**src/rtl/dds_ftw_loader.sv**
```systemverilog
// Purpose: splits a tuning word into MSB-first byte register writes, skipping unchanged bytes, then requests one I/O update.
// Latency: accept -> first wr_valid 2 cycles, 2 cycles per written byte, 1 per skipped byte; cmd_done ends every command.
// Backpressure: cmd_ready only in IDLE; write held stable until wr_ready; upd_req held until upd_ack.
//
// Ports:
//   clk, rst_n            clock, asynchronous active-low reset
//   cmd_valid/ready/ftw   tuning-word command handshake (MSB byte in the top bits)
//   wr_valid/ready        register write handshake to the bus writer, with wr_addr/wr_data
//   upd_req/upd_ack       I/O-update strobe request and acknowledge
//   cmd_done              one-cycle pulse when a command completes
//   wr_count              bytes written by the most recent command
module dds_ftw_loader #(
    parameter logic [5:0] BASE_ADDR      = 6'h04,
    parameter int         NBYTES         = 6,
    parameter bit         SKIP_UNCHANGED = 1'b1
) (
    input  logic                  clk,
    input  logic                  rst_n,
    input  logic                  cmd_valid,
    output logic                  cmd_ready,
    input  logic [8*NBYTES-1:0]   cmd_ftw,
    output logic                  wr_valid,
    input  logic                  wr_ready,
    output logic [5:0]            wr_addr,
    output logic [7:0]            wr_data,
    output logic                  upd_req,
    input  logic                  upd_ack,
    output logic                  cmd_done,
    output logic [3:0]            wr_count
);

    localparam logic [2:0] LAST_IDX = 3'(NBYTES - 1);

    typedef enum logic [2:0] {
        IDLE,
        SCAN,
        WRITE,
        FINISH,
        UPDATE,
        DONE
    } state_t;

    state_t      state_q, state_d;
    logic [2:0]  idx_q, idx_d;
    logic [3:0]  cnt_q, cnt_d;
    logic [7:0]  work_q   [NBYTES];
    logic [7:0]  work_d   [NBYTES];
    logic [7:0]  shadow_q [NBYTES];
    logic [7:0]  shadow_d [NBYTES];
    logic        shadow_valid_q, shadow_valid_d;
    logic [5:0]  wr_addr_q, wr_addr_d;
    logic [7:0]  wr_data_q, wr_data_d;
    logic [3:0]  wr_count_q, wr_count_d;
    logic        cmd_ready_q, cmd_ready_d;
    logic        wr_valid_q, wr_valid_d;
    logic        upd_req_q, upd_req_d;
    logic        cmd_done_q, cmd_done_d;
    logic        need_wr;

    always_comb begin
        state_d        = state_q;
        idx_d          = idx_q;
        cnt_d          = cnt_q;
        work_d         = work_q;
        shadow_d       = shadow_q;
        shadow_valid_d = shadow_valid_q;
        wr_addr_d      = wr_addr_q;
        wr_data_d      = wr_data_q;
        wr_count_d     = wr_count_q;

        // A byte is sent unless skipping is enabled and the shadow is known to match it.
        need_wr = !SKIP_UNCHANGED || !shadow_valid_q || (work_q[idx_q] != shadow_q[idx_q]);

        case (state_q)
            IDLE: begin
                if (cmd_valid && cmd_ready_q) begin
                    for (int i = 0; i < NBYTES; i++) begin
                        work_d[i] = cmd_ftw[8*(NBYTES-1-i) +: 8];
                    end
                    idx_d   = 3'd0;
                    cnt_d   = 4'd0;
                    state_d = SCAN;
                end
            end
            SCAN: begin
                if (need_wr) begin
                    // 6-bit address arithmetic wraps silently above 6'h3F.
                    wr_addr_d = BASE_ADDR + {3'b000, idx_q};
                    wr_data_d = work_q[idx_q];
                    state_d   = WRITE;
                end else if (idx_q == LAST_IDX) begin
                    state_d = FINISH;
                end else begin
                    idx_d = idx_q + 3'd1;
                end
            end
            WRITE: begin
                if (wr_valid_q && wr_ready) begin
                    shadow_d[idx_q] = wr_data_q;
                    cnt_d           = cnt_q + 4'd1;
                    if (idx_q == LAST_IDX) begin
                        state_d = FINISH;
                    end else begin
                        idx_d   = idx_q + 3'd1;
                        state_d = SCAN;
                    end
                end
            end
            FINISH: begin
                shadow_valid_d = 1'b1;
                wr_count_d     = cnt_q;
                state_d        = (cnt_q != 4'd0) ? UPDATE : DONE;
            end
            UPDATE: begin
                if (upd_ack) begin
                    state_d = DONE;
                end
            end
            DONE: begin
                state_d = IDLE;
            end
            default: begin
                state_d = IDLE;
            end
        endcase

        // Handshake outputs are registered decodes of the next state so they
        // line up exactly with the state they belong to.
        cmd_ready_d = (state_d == IDLE);
        wr_valid_d  = (state_d == WRITE);
        upd_req_d   = (state_d == UPDATE);
        cmd_done_d  = (state_d == DONE);
    end

    always_ff @(posedge clk or negedge rst_n) begin
        if (!rst_n) begin
            state_q        <= IDLE;
            idx_q          <= 3'd0;
            cnt_q          <= 4'd0;
            shadow_valid_q <= 1'b0;
            wr_addr_q      <= 6'd0;
            wr_data_q      <= 8'd0;
            wr_count_q     <= 4'd0;
            cmd_ready_q    <= 1'b1;
            wr_valid_q     <= 1'b0;
            upd_req_q      <= 1'b0;
            cmd_done_q     <= 1'b0;
            for (int i = 0; i < NBYTES; i++) begin
                work_q[i]   <= 8'd0;
                shadow_q[i] <= 8'd0;
            end
        end else begin
            state_q        <= state_d;
            idx_q          <= idx_d;
            cnt_q          <= cnt_d;
            shadow_valid_q <= shadow_valid_d;
            wr_addr_q      <= wr_addr_d;
            wr_data_q      <= wr_data_d;
            wr_count_q     <= wr_count_d;
            cmd_ready_q    <= cmd_ready_d;
            wr_valid_q     <= wr_valid_d;
            upd_req_q      <= upd_req_d;
            cmd_done_q     <= cmd_done_d;
            for (int i = 0; i < NBYTES; i++) begin
                work_q[i]   <= work_d[i];
                shadow_q[i] <= shadow_d[i];
            end
        end
    end

    assign cmd_ready = cmd_ready_q;
    assign wr_valid  = wr_valid_q;
    assign wr_addr   = wr_addr_q;
    assign wr_data   = wr_data_q;
    assign upd_req   = upd_req_q;
    assign cmd_done  = cmd_done_q;
    assign wr_count  = wr_count_q;

endmodule

```
**config.mk**
```make
export PLATFORM = ihp-sg13g2
export DESIGN_NAME = dds_ftw_loader
export DESIGN_NICKNAME = d
export VERILOG_FILES = /design/src/rtl/dds_ftw_loader.sv
export SDC_FILE = /design/constraint.sdc
export NUM_CORES = 1
export LEC_CHECK = 0
export ABC_AREA = 1
export BUFFER_PORTS_ARGS = -buffer_cell sg13g2_buf_2
export CAP_MARGIN = 40
export CORE_MARGIN = 35
export CORE_UTILIZATION = 40
export CTS_CLUSTER_SIZE = 5
export DETAILED_ROUTE_END_ITERATION = 12
export GPL_TIMING_DRIVEN = 0
export SETUP_SLACK_MARGIN = 0.05
export SLEW_MARGIN = 40
export SYNTH_ARGS = -nofsm -noshare
export SYNTH_HDL_FRONTEND = slang
export SYNTH_SLANG_ARGS = --single-unit
```
**constraint.sdc**
```tcl
create_clock -name clk -period 3.05 [get_ports clk]
set_input_delay 0.1525 -clock clk [delete_from_list [all_inputs] [get_ports clk]]
set_output_delay 0.1525 -clock clk [all_outputs]
set_load 0.005 [all_outputs]
```
**After elaboration in Yosys (flattened, before gate mapping)**

Index checks and enable logic that the tools add are counted.

- Flip-flop bits (word level): 129
- Input port bits: 53

- Reduce and logical (&&, ||, !) cells: 15
- Muxes and demuxes: 25
- Add/subtract/negate cells: 3
- Equality and inequality tests: 12
- Order comparisons: 2
- Bitwise gates (word level): 1

Operators by type and width:

| operator | count |
|---|---|
| $bmux W8 S3 | 2 |
| $bwmux W48 | 1 |
| $mux W8 | 5 |
| $mux W3 | 9 |
| $demux W8 S3 | 1 |
| $pmux W3 S5 | 1 |
| $eq A3 B3 Y1 const B | 4 |
| $eq A3 B2 Y1 const B | 3 |
| $pmux W3 S3 | 1 |
| $mux W4 | 2 |
| $ne A8 B8 Y1 | 1 |
| $pmux W4 S2 | 1 |
| $logic_not A3 Y1 | 2 |
| $ne A2 B2 Y1 const B | 3 |
| $reduce_and A2 Y1 | 3 |
| $add A3 B3 Y4 const A | 1 |
| $add A4 B1 Y4 const B | 1 |
| $ge A4 B4 Y1 const B | 1 |
| $lt A4 B1 Y1 const B | 1 |
| $not A3 Y4 | 1 |
| $reduce_and A4 Y1 | 1 |
| $reduce_bool A4 Y1 | 1 |
| $add A3 B1 Y3 const B | 1 |
| $eq A3 B1 Y1 const B | 1 |
| 8 further kinds | 10 |

**Logic depth before layout (Yosys ltp)**

Gate-level depths: netlist of the first run.

- Depth in word-level cells: 9
- Mapped depth: 17
- Mapped depth without buffers: 16

**Worst setup path before layout of the first run**

OpenSTA, ideal clock, no wires.

- Path type: register to register
- Start: register idx_q[0]
- End: register wr_data_q[0] (netlist: wr_data[0])
- Library setup time: 126 ps
- Cell stages (with the launch flop): 18
- Setup slack: 1654 ps
- Path buffers: 4
- Period minus slack after synthesis: 1396 ps
- Arrival: 1270 ps
- Cell sequence: dfrbpq_1 > buf_16 > nand2_2 > nor2_2 > buf_8 > nand2_1 > nor2b_1 > nand2_2 > nor2_1 > nor2_1 > nand2_1 > nor2_1 > nand3_1 > nand2_2 > buf_8 > buf_16 > nand2_2 > o21ai_1

- Word-level cells in the longest chain between the ends: 7
- Elaborated cells between the ends (all ways): 10

Ends and longest elaborated chain:

| element | line | RTL |
|---|---|---|
| from (decl) | 44 | `logic [2:0] idx_q, idx_d;` |
| from (signal assigned) | 154 | `idx_q <= idx_d;` |
| $not A3 Y4 (implied by the code) (*) | 72, 89 |  |
| $bmux W8 S3 (on tied branches) | 72, 89 |  |
| $mux W8 (on tied branches) (2 in series) | 72, 89 |  |
| $ne A8 B8 Y1 | 72 | `need_wr = !SKIP_UNCHANGED \|\| !shadow_valid_q \|\| (work_q[idx_q] != shadow_q[idx_q]);` |
| $logic_or A1 B1 Y1 | 72 |  |
| $reduce_and A2 Y1 (no source line) | -- |  |
| to (signal assigned) | 158 | `wr_data_q <= wr_data_d;` |
| to (decl) | 52 | `logic [7:0] wr_data_q, wr_data_d;` |

Every way passes the cells marked *; elsewhere a longest branch is shown, timed or not. The select of a mux whose other input is x is not followed.
A chain may end at the register's enable or synchronous reset.

**Worst setup path after layout of the first run**

- Start: register idx_q[0]
- End: register wr_data_q[5] (netlist: wr_data[5])

Same word-level chain as after synthesis.

==> results of run 1 <==
final timing paths:
path | from | to | slack, ns
setup / recovery | idx_q[0]$_DFFE_PN0P_ | wr_data[5]$_DFFE_PN0P_ | 0.28
hold / removal | wr_ready | cnt_q[3]$_DFFE_PN0P_ | 0.13
setup reg to reg | idx_q[0]$_DFFE_PN0P_ | wr_data[5]$_DFFE_PN0P_ | 0.28
hold reg to reg | wr_addr[2]$_DFFE_PN0P_ | wr_addr[2]$_DFFE_PN0P_ | 0.29
max in group asynchronous | rst_n | shadow_q[26]$_DFFE_PN0P_ | 2.16
min in group asynchronous | rst_n | work_q[2]$_DFFE_PN0P_ | 0.31
cells by family (layout without fill, tap and decap cells):
kind of cell	count (synthesis)	count (layout)
xor+xnor	1	1
mux	44	44
simple gates	340	340
compound gates	100	100
other cells	1	2
buf+inv	77	299
flops	127	127
power by group:
group | internal (uW) | switching, uW | total (uW)
sequential | 3010 | 193 | 3200
clock | 1550 | 618 | 2170
combinational | 869 | 1050 | 1920
total | 5430 | 1860 | 7300
metrics by stage:
step                      utilization  TNS (ns)  total power (uW)
after global placement         0.4334         0              5028
after CTS                      0.5287         0              7327
after floorplan                     -         0              4449
final                          0.5288         0              7297
after detailed placement       0.4465    -1.108              5110
after global routing           0.5288         0              7640
critical path, stage by stage (launching register included):
cell      delay [ns]
dfrbpq_1        0.20
buf_16          0.09
buf_2           0.17
inv_16          0.04
buf_1           0.22
nand2_2         0.13
nor2_2          0.23
buf_8           0.14
buf_2           0.16
nand2_2         0.07
nand2b_1        0.08
nor2_1          0.09
nand2_1         0.06
nand3_1         0.08
nor2_1          0.08
nand3_1         0.09
nand2_2         0.07
buf_8           0.08
buf_2           0.15
buf_16          0.11
buf_2           0.16
nand2_2         0.07
o21ai_1         0.05
layout make-up:
class,instances,area (sq um),share of cell area
Clock inverter,1,5.443,0.0003653
Buffer,33,486.3,0.03263
Inverter,44,275.8,0.01851
Timing Repair Buffer,172,1833,0.1230
Clock buffer,49,1504,0.1009
Tie cell,2,14.52,0.0009741
Sequential cell,127,6222,0.4175
Multi-Input combinational cell,485,4561,0.3061
sequential cells by signal (all words and copies together), names as in the netlist, 3 cells and up:
register  cells
idx_q         3
shadow_q     48
wr_data       8
wr_addr       4
work_q       48
wr_count      4
cnt_q         4
state_q       3
what timing repair did:
| item | in CTS | in global routing |
|---|---|---|
| pin swaps | 0 | 1 |
| resized for setup | 3 | 2 |
| setup buffers | 0 | 0 |
| endpoints found under the setup margin | 10 | 10 |
| hold buffers | 49 | 0 |
| hold endpoints to repair | 49 | 0 |
cells in the final DEF, fill, tap and decap left out, types with 40 or more instances in the layout:
cell | Yosys | routed
dlygate4sd3_1 | 0 | 49
nand2_1 | 153 | 153
buf_1 | 11 | 57
buf_2 | 7 | 84
dfrbpq_1 | 127 | 127
nor2_1 | 44 | 44
nand3_1 | 46 | 46
buf_8 | 7 | 40
o21ai_1 | 69 | 69
mux2_1 | 44 | 44
inv_1 | 39 | 40
layer usage:
| layer | vias up | track usage | routed length, um |
|---|---|---|---|
| Metal5 | - | 0 | 2 |
| Metal2 | 2488 | 0.1403 | 13630 |
| Metal3 | 110 | 0.1098 | 12840 |
| Metal1 | 2809 | - | - |
| Metal4 | 2 | 0 | 565 |
==> qor.txt, run 1 <==
DR WL/cell: 29.62 um
Leakage: 0.9552 uW
Outcome: complete, but fails checks
Final antenna diode count: 0
Starting density of the core: 0.4099
Die W: 239.9 um
Post-synth top cells: nand2_1 (153), dfrbpq_1 (127), o21ai_1 (69), nand3_1 (46)
Core area: 28180 sq um
Max-fanout violation count: 1
Clock root buffer: buf_8
First-pass GRT wire length: 40.62 mm
Clk Latency, worst-skew pair: 0.36 ns
Via-to-Cell Ratio: 5.924
Distinct cells, synth: 28
Tcrit/Tclk final: 0.9082
HP Class: in -> reg
Rel. slew slack: 0.8814
Synthesis Warnings: 1
Grt total ovfl: 0
NumNets Final: 967
Crit path DAT: 2.99 ns
Most frequent cell after synthesis: nand2_1
Post-Syn Area: 11550 sq um
Peak supply drop: 0.007785 V
Simple-gate share of the synthesized area: 0.2442
Mapped Cells: 690
XOR/XNOR share of the synthesized area: 0.001256
Crit path max fanout: 8
H-tree depth: 5
Hold Slack: 0.1271 ns
Initial antenna violation count: 0
Vias in the first global route: 5727
Post-Layout Inst Area: 14900 sq um
Final slew viol count: 0
Dominant cells by area after synthesis: dfrbpq_1 (54%), nand2_1 (9.6%), mux2_1 (6.9%)
Final Hold Viols: 0
Violated checks: max-fanout violations
GRT Overall Usage: 0.06186
Starting DRT DRC Count: 194
Ys flop type: dfrbpq_1
DRC viols: 0
Die H: 239.9 um
Multiplexer share of the synthesized area: 0.06911
Tmin final: 2.770 ns
Main combinational cell family by area after synthesis: simple AND/OR/NAND/NOR gates
Compound-gate portion of the synthesized area: 0.08025
PwrDens: 489.7 nW/um^2
Layout Area Growth over Synthesis: 28.99%
CTS clk-pin slew, worst paths: 0.02 ns
Final setup fails: 0
Die ar.: 57570 sq um
Slew @ Worst Pin: 0.2973 ns
Final HPWL DP: 20.72 mm
I/O Buffers: 72
R2R depth: 22
Top Ports: 75
Number of tapcells: 0
PnR worst setup slack: 0.2798 ns
Max cap viols: 0
Placed Instances: 814
DR vias: 5409
Placed Area: 12580 sq um
Maximum root-to-sink buffer count: 3
Share of cells above drive strength 1: 0.2136
CTS Sinks: 127
TritonCTS clock tree: built
CP required: 3.27 ns
CTS Buf Count: 49
Mean post-synth cell area: 16.74 sq um
Final RePlAce weighted congestion: 0.5272
Synth top area share: 0.5386
Final WL: 27.04 mm
FP Rows: 44
Worst slack, placed: -0.1355 ns
#FFs+latches synth: 127
Fillers: 1530
Worst Setup Path Type: reg -> reg
Critical path endpoint category: register
Startpoint types: register
Seq/Total Area, Yosys: 0.5386
RSZ-0062 raised after global routing: no
Hold depth: 6
Pin count of the biggest net entering global routing: 17
DRT antenna net count: 0
Fmax: 361.0 MHz
Clock Skew: 0.003193 ns
First-pass iteration count of the detailed router: 4
Area leader, netlist: dfrbpq_1
Non-filler cells, final: 913
(Power assumes the default switching activity.)
==> inputs of run 2 (changes only) <==
--- a/config.mk
+++ b/config.mk
@@ -9,10 +9,11 @@
 export BUFFER_PORTS_ARGS = -buffer_cell sg13g2_buf_2
 export CAP_MARGIN = 40
 export CORE_MARGIN = 35
-export CORE_UTILIZATION = 40
-export CTS_CLUSTER_SIZE = 5
+export CORE_UTILIZATION = 60
+export CTS_CLUSTER_SIZE = 7
 export DETAILED_ROUTE_END_ITERATION = 12
 export GPL_TIMING_DRIVEN = 0
+export PLACE_DENSITY = 0.84
 export SETUP_SLACK_MARGIN = 0.05
 export SLEW_MARGIN = 40
 export SYNTH_ARGS = -nofsm -noshare
==> run 2 against run 1 <==
Net effect: routed wire length is 14% higher; largest power group unchanged; global-route usage is 3.3 points higher; the flow still finishes with violations (max-fanout violations); clock power is 2% higher; critical path depth is 1 lower; non-clock buffer count is 1 higher; final cell count is 0.11% higher; combinational power is 5% higher; largest cell class unchanged; design area hardly changed.
==> qor.txt, run 2 (synthesized netlist as in run 1, its figures left out) <==
Tcrit/Tclk final: 0.9234 (+0.01515)
Most frequent cells in the layout: nand2_1 (153), dfrbpq_1 (127), buf_2 (84), o21ai_1 (69), buf_1 (58)
Leakage: 0.3707 uW (-61%)
Clk Latency, worst-skew pair: 0.37 ns (about the same)
I/O Buffers: 72 (unchanged)
Startpoint types: register
Core area: 18350 sq um (-35%)
Global-route Metal2 utilization: 0.2389 (+0.09857)
Tmin final: 2.816 ns (+0.04620 ns)
R2R depth: 21 (-4.5%)
Final Hold Viols: 0 (unchanged)
Worst hold path endpoint: cnt_q[3]$_DFFE_PN0P_
Seq pwr share: 0.433 (-0.006)
Worst min-delay path startpoint: wr_ready
DR vias: 6048 (+12%)
Die H: 208.8 um (-13%)
Final antenna diode count: 0 (unchanged)
Initial antenna violation count: 0 (unchanged)
R2R Path Start: idx_q[0]$_DFFE_PN0P_
Final setup fails: 0 (unchanged)
Outcome: complete, but fails checks
Vias in the first global route: 5912 (+3.2%)
Top Ports: 75 (unchanged)
Clock root buffer: buf_8
FP Rows: 35 (-20%)
DRT antenna net count: 0 (unchanged)
Number of tapcells: 0 (unchanged)
First-pass GRT wire length: 45.48 mm (+12%)
Post-layout util: 0.8124 (+0.2836)
HP Class: in -> reg
Sw Ratio: 0.2737 (+0.01815)
Final slew viol count: 0 (unchanged)
Crit path max fanout: 8 (unchanged)
Peak supply drop: 0.01380 V (+77%)
Critical path endpoint category: register
Fillers: 616 (-60%)
GR peak layer: Metal2
TritonCTS clock tree: built
PwrDens: 501.8 nW/um^2 (+2.5%)
GRT Overall Usage: 0.09474 (+0.03288)
Final RePlAce weighted congestion: 0.5394 (+2.3%)
CTS clk-pin slew, worst paths: 0.03 ns (about the same)
Worst Setup SP: idx_q[0]$_DFFE_PN0P_
Crit path DAT: 3.04 ns (+0.05 ns)
Maximum root-to-sink buffer count: 3 (unchanged)
Fmax: 355.1 MHz (-1.6%)
Starting DRT DRC Count: 501 (+160%)
Max cap viols: 0 (unchanged)
Violated checks: max-fanout violations
Layout Area Growth over Synthesis: 29.06% (about the same)
Clock power share: 0.297 (about the same)
Starting density of the core: 0.6295 (+0.2195)
Die W: 208.8 um (-13%)
H-tree depth: 5 (unchanged)
Grt total ovfl: 0 (unchanged)
DR WL/cell: 33.67 um (+14%)
Post-CTS setup buffers: 0 (unchanged)
Psw: 2048 uW (+9.8%)
Via-to-Cell Ratio: 6.617 (+12%)
Slew @ Worst Pin: 0.3139 ns (+0.01658 ns)
Pin count of the biggest net entering global routing: 17 (unchanged)
Share of cells above drive strength 1: 0.2133 (-0.0002337)
CTS Buf Count: 49 (unchanged)
Rel. slew slack: 0.8748 (-0.006613)
Crit Reg-Reg Endpoint: wr_data[3]$_DFFE_PN0P_
Final HPWL DP: 20.44 mm (-1.3%)
DRC viols: 0 (unchanged)
Worst Setup Path Type: reg -> reg
Post-Layout Inst Area: 14910 sq um (about the same)
Cell internal pwr: 5433 uW (about the same)
Hold depth: 6 (unchanged)
CP required: 3.27 ns (about the same)
CTS Sinks: 127 (unchanged)
Footprint of the multi-input gates: 4561 sq um (unchanged)
Max-fanout violation count: 1 (unchanged)
Placed Area: 12590 sq um (about the same)
Die ar.: 43580 sq um (-24%)
NumNets Final: 968 (+0.10%)
Final WL: 30.77 mm (+14%)
Comb power frac: 0.270 (+0.007)
RSZ-0062 raised after global routing: no
Grt Metal3 use: 0.1436 (+0.03385)
First-pass iteration count of the detailed router: 5 (+1)
Reg2Reg Setup Slack: 0.23 ns (-0.05 ns)
Clock Skew: 0.01284 ns (+0.009646 ns)
FF/Latch Area: 6222 sq um (unchanged)
Most common cell after layout, fill and taps aside: nand2_1
Metal4 Usage GRT: 0.007204 (+0.007204)
-- run 2: worst max path at each step --
stage,to,slack (ns)
global route,wr_data[3]$_DFFE_PN0P_,0.1
finish,wr_data[3]$_DFFE_PN0P_,0.23
CTS,wr_data[1]$_DFFE_PN0P_,0.13
detailed placement,wr_data[0]$_DFFE_PN0P_,-0.05
global placement,shadow_q[38]$_DFFE_PN0P_,1.18
floorplan,wr_data[0]$_DFFE_PN0P_,1.65
-- run 2: metal layers --
layer   routed length (um)  share of wire  vias up
Metal5                  14        0.00045        -
Metal1                   -              -     2803
Metal3               12990           0.42      361
Metal2               15020           0.49     2882
Metal4                2749          0.089        2
-- run 2: repair_timing --
item                                    CTS  global route
hold endpoints to repair                 49             0
pin swaps                                 0             0
hold buffers                             49             0
gates resized for setup                   3             2
gates cloned                              0             0
endpoints found under the setup margin   10             8
-- run 2: area by class of cell --
cell class,count,area share
sequential,127,0.4173
tie,2,0.0009736
timing repair buffer,173,0.1234
multi-input combinational,485,0.3060
buffer,33,0.03262
clock buffer,49,0.1009
inverter,44,0.01850
clock inverter,1,0.0003651
-- run 2: through the flow --
step / hold WS (ns) / setup slack (ns) / TNS (ns) / power (uW) / instances
after global placement: 0.2754 / 1.183 / 0 / 4959 / 763
after CTS: 0.1043 / 0.1348 / 0 / 7353 / 914
after detailed placement: 0.2799 / -0.04991 / -0.2163 / 5095 / 815
final: 0.1288 / 0.2336 / 0 / 7481 / 914
after floorplan: 0.2495 / 1.654 / 0 / 4449 / 691
after global routing: 0.1263 / 0.09609 / 0 / 7766 / 914
-- run 2: power by group through the flow --
stage | registers (uW) | clock network (uW) | logic [uW]
finish | 3240 | 2220 | 2020
global placement | 3220 | 0 | 1740
CTS | 3220 | 2180 | 1950
detailed placement | 3230 | 0 | 1870
floorplan | 3160 | 0 | 1290
global route | 3280 | 2300 | 2190
-- run 2: worst max-delay path, stage by stage, from the launching register on --
cell and delay, ns:
dfrbpq_1 0.20, buf_16 0.09, buf_2 0.17, inv_16 0.04, buf_1 0.20, nand2_2 0.12
nor2_2 0.21, buf_8 0.14, buf_2 0.16, a22oi_1 0.15, nand2_2 0.12, nor2_1 0.05
nand2b_1 0.10, nor2_2 0.08, nand3_1 0.12, nand2_2 0.07, buf_8 0.08, buf_2 0.15
buf_16 0.11, buf_2 0.17, nand2_2 0.07, o21ai_1 0.07
==> inputs of run 3 (changes only) <==
--- a/config.mk
+++ b/config.mk
@@ -8,12 +8,14 @@
 export ABC_AREA = 1
 export BUFFER_PORTS_ARGS = -buffer_cell sg13g2_buf_2
 export CAP_MARGIN = 40
+export CELL_PAD_IN_SITES_DETAIL_PLACEMENT = 1
+export CELL_PAD_IN_SITES_GLOBAL_PLACEMENT = 1
 export CORE_MARGIN = 35
-export CORE_UTILIZATION = 60
+export CORE_UTILIZATION = 51
 export CTS_CLUSTER_SIZE = 7
 export DETAILED_ROUTE_END_ITERATION = 12
 export GPL_TIMING_DRIVEN = 0
-export PLACE_DENSITY = 0.84
+export PLACE_DENSITY_LB_ADDON = 0.1
 export SETUP_SLACK_MARGIN = 0.05
 export SLEW_MARGIN = 40
 export SYNTH_ARGS = -nofsm -noshare
==> run 3 against run 2 <==
Net effect: total power up 2.1%; largest cell class unchanged; flip-flop and latch count unchanged; largest power group unchanged; design area up 0.13%; critical path type unchanged; combinational power up 6%; the flow still finishes with violations (max-fanout violations); highest routed layer unchanged; count of clock-buffer cells in the layout unchanged; final cell count up 0.11%; via count up 3.0%.
==> qor.txt, run 3 (synthesized netlist as in run 1, its figures left out) <==
Initial antenna violation count: 0 (unchanged)
Most frequent cells in the layout: nand2_1 (152), dfrbpq_1 (127), buf_2 (85), o21ai_1 (69), buf_1 (58)
Peak supply drop: 0.006819 V (-51%)
DR WL/cell: 39.42 um (+17%)
Post-layout util: 0.6740 (-0.1383)
Final RePlAce weighted congestion: 0.5152 (-4.5%)
Core area: 22150 sq um (+21%)
Die ar.: 48620 sq um (+12%)
Fillers: 1356 (+120%)
Top Ports: 75 (unchanged)
Critical path endpoint category: register
Final antenna diode count: 0 (unchanged)
H-tree depth: 5 (unchanged)
Clock Skew: 0.008285 ns (-0.004554 ns)
First-pass iteration count of the detailed router: 5 (unchanged)
PwrDens: 511.6 nW/um^2 (+2.0%)
Startpoint types: register
Grt total ovfl: 0 (unchanged)
Tmin final: 2.878 ns (+0.06149 ns)
CP most frequent cell: buf_2
Worst slack, placed: -0.2417 ns (-0.1918 ns)
Clock root buffer: buf_8
Starting DRT DRC Count: 512 (+2.2%)
First-pass GRT wire length: 50.14 mm (+10%)
DRT antenna net count: 0 (unchanged)
Final WL: 36.07 mm (+17%)
Slew @ Worst Pin: 0.3347 ns (+0.02082 ns)
Final Power: 7638 uW (+2.1%)
Leakage: 0.4803 uW (+30%)
Clk Latency, worst-skew pair: 0.37 ns (about the same)
Via-to-Cell Ratio: 6.805 (+2.8%)
Max-fanout violation count: 1 (unchanged)
Fmax: 347.5 MHz (-2.1%)
Final slew viol count: 0 (unchanged)
Tcrit/Tclk final: 0.9436 (+0.02016)
GRT Overall Usage: 0.09236 (-0.002384)
Critical path's largest stage delay: 0.21 ns (about the same)
CP required: 3.27 ns (about the same)
FP Rows: 39 (+11%)
Share of cells above drive strength 1: 0.2164 (+0.003046)
Slowest cell on the critical path: dfrbpq_1
PnR worst setup slack: 0.1721 ns (-0.06149 ns)
HP Class: in -> reg
TritonCTS clock tree: built
Crit path DAT: 3.10 ns (+0.06 ns)
Vias in the first global route: 6183 (+4.6%)
I/O Buffers: 72 (unchanged)
Most common cell after layout, fill and taps aside: nand2_1
CTS Sinks: 127 (unchanged)
DRC viols: 0 (unchanged)
Die W: 220.5 um (+5.6%)
Final Hold Viols: 0 (unchanged)
Rel. slew slack: 0.8665 (-0.008302)
Outcome: complete, but fails checks
CTS clk-pin slew, worst paths: 0.02 ns (about the same)
Maximum root-to-sink buffer count: 3 (unchanged)
Final HPWL DP: 22.08 mm (+8.0%)
Pin count of the biggest net entering global routing: 17 (unchanged)
RSZ-0062 raised after global routing: no
Die H: 220.5 um (+5.6%)
Number of tapcells: 0 (unchanged)
CTS Buf Count: 49 (unchanged)
Starting density of the core: 0.5216 (-0.1079)
Layout Area Growth over Synthesis: 29.23%
Violated checks: max-fanout violations
Worst Setup Path Type: reg -> reg
Max cap viols: 0 (unchanged)
Hold Slack: 0.1307 ns (+0.001868 ns)
Critical-path cell list: buf_16 -> buf_2 -> inv_16 -> buf_1 -> buf_4 -> buf_2 -> nand2b_1 -> nand3_1 -> nand2_1 -> nor2b_1 -> xnor2_1 -> nand2_1 -> nor2_1 -> nand3_1 -> nand2_2 -> buf_8 -> buf_2 -> buf_16 -> buf_2 -> nand2_2 -> o21ai_1
Final setup fails: 0 (unchanged)
NumNets Final: 969 (+0.10%)
DR vias: 6227 (+3.0%)
Crit path max fanout: 8 (unchanged)
run 3: cell count changes in the layout (fill, tap and decap cells not counted):
| cell | change |
|---|---|
| buf_2 | +1 |
| nor3_1 | -1 |
| nand2_2 | +1 |
| nor3_2 | +1 |
| nand2_1 | -1 |
run 3: final timing paths:
path / start / end / slack, ns / cells past startpoint
worst min-delay path: wr_ready / cnt_q[3]$_DFFE_PN0P_ / 0.13 / 6
min in group asynchronous: rst_n / wr_count[2]$_DFFE_PN0P_ / 0.30 / 3
worst max register to register: idx_q[0]$_DFFE_PN0P_ / wr_addr[1]$_DFFE_PN0P_ / 0.17 / 21
max in group asynchronous: rst_n / work_q[37]$_DFFE_PN0P_ / 2.11 / 5
worst min register to register: shadow_q[32]$_DFFE_PN0P_ / shadow_q[32]$_DFFE_PN0P_ / 0.29 / 2
worst max-delay path: idx_q[0]$_DFFE_PN0P_ / wr_addr[1]$_DFFE_PN0P_ / 0.17 / 21
run 3: critical path: cells and delay by family (launching register included):
| family | cells | cell delay (ns) |
|---|---|---|
| and+or+nand+nor | 9 | 0.88 |
| DFF | 1 | 0.21 |
| buffers and inverters | 10 | 1.42 |
| AOI/OAI and AO/OA | 1 | 0.07 |
| xor gates and xnor gates | 1 | 0.15 |
run 3: power by group:
part / internal, uW / total (uW) / switching (uW)
sequential: 3010 / 3260 / 249
combinational: 878 / 2150 / 1280
clock: 1550 / 2220 / 669
run 3: stage by stage:
stage               TNS [ns]  instances  cell area (sq um)
floorplan                  0        691              11560
global placement           0        763              12210
detailed placement    -1.945        813              12580
CTS                        0        912              14890
global route               0        915              14930
finish                     0        915              14930
run 3: metal layers:
| metal | routed length, um | part of all wire | global-route usage |
|---|---|---|---|
| Metal5 | 69 | 0.0019 | 0 |
| Metal4 | 2434 | 0.067 | 0.002408 |
| Metal3 | 14740 | 0.41 | 0.1383 |
| Metal2 | 18830 | 0.52 | 0.2395 |
run 3: layout make-up:
type | instances | area [sq um] | share of cell area
clock buffers | 49 | 1504 | 0.1008
multi-input cells | 485 | 4572 | 0.3063
clock inverters | 1 | 5.443 | 0.0003646
repair buffers | 174 | 1849 | 0.1238
inverters | 44 | 275.8 | 0.01847
plain buffers | 33 | 486.3 | 0.03257
flip-flops and latches | 127 | 6222 | 0.4167
tie cells | 2 | 14.52 | 0.0009723
run 3: repair_timing:
action	4_1_cts	5_1_grt
hold endpoints to repair	49	0
resized for setup	5	3
pin swaps	0	1
setup buffers	0	3
hold buffers	49	0
endpoints found under the setup margin	10	10
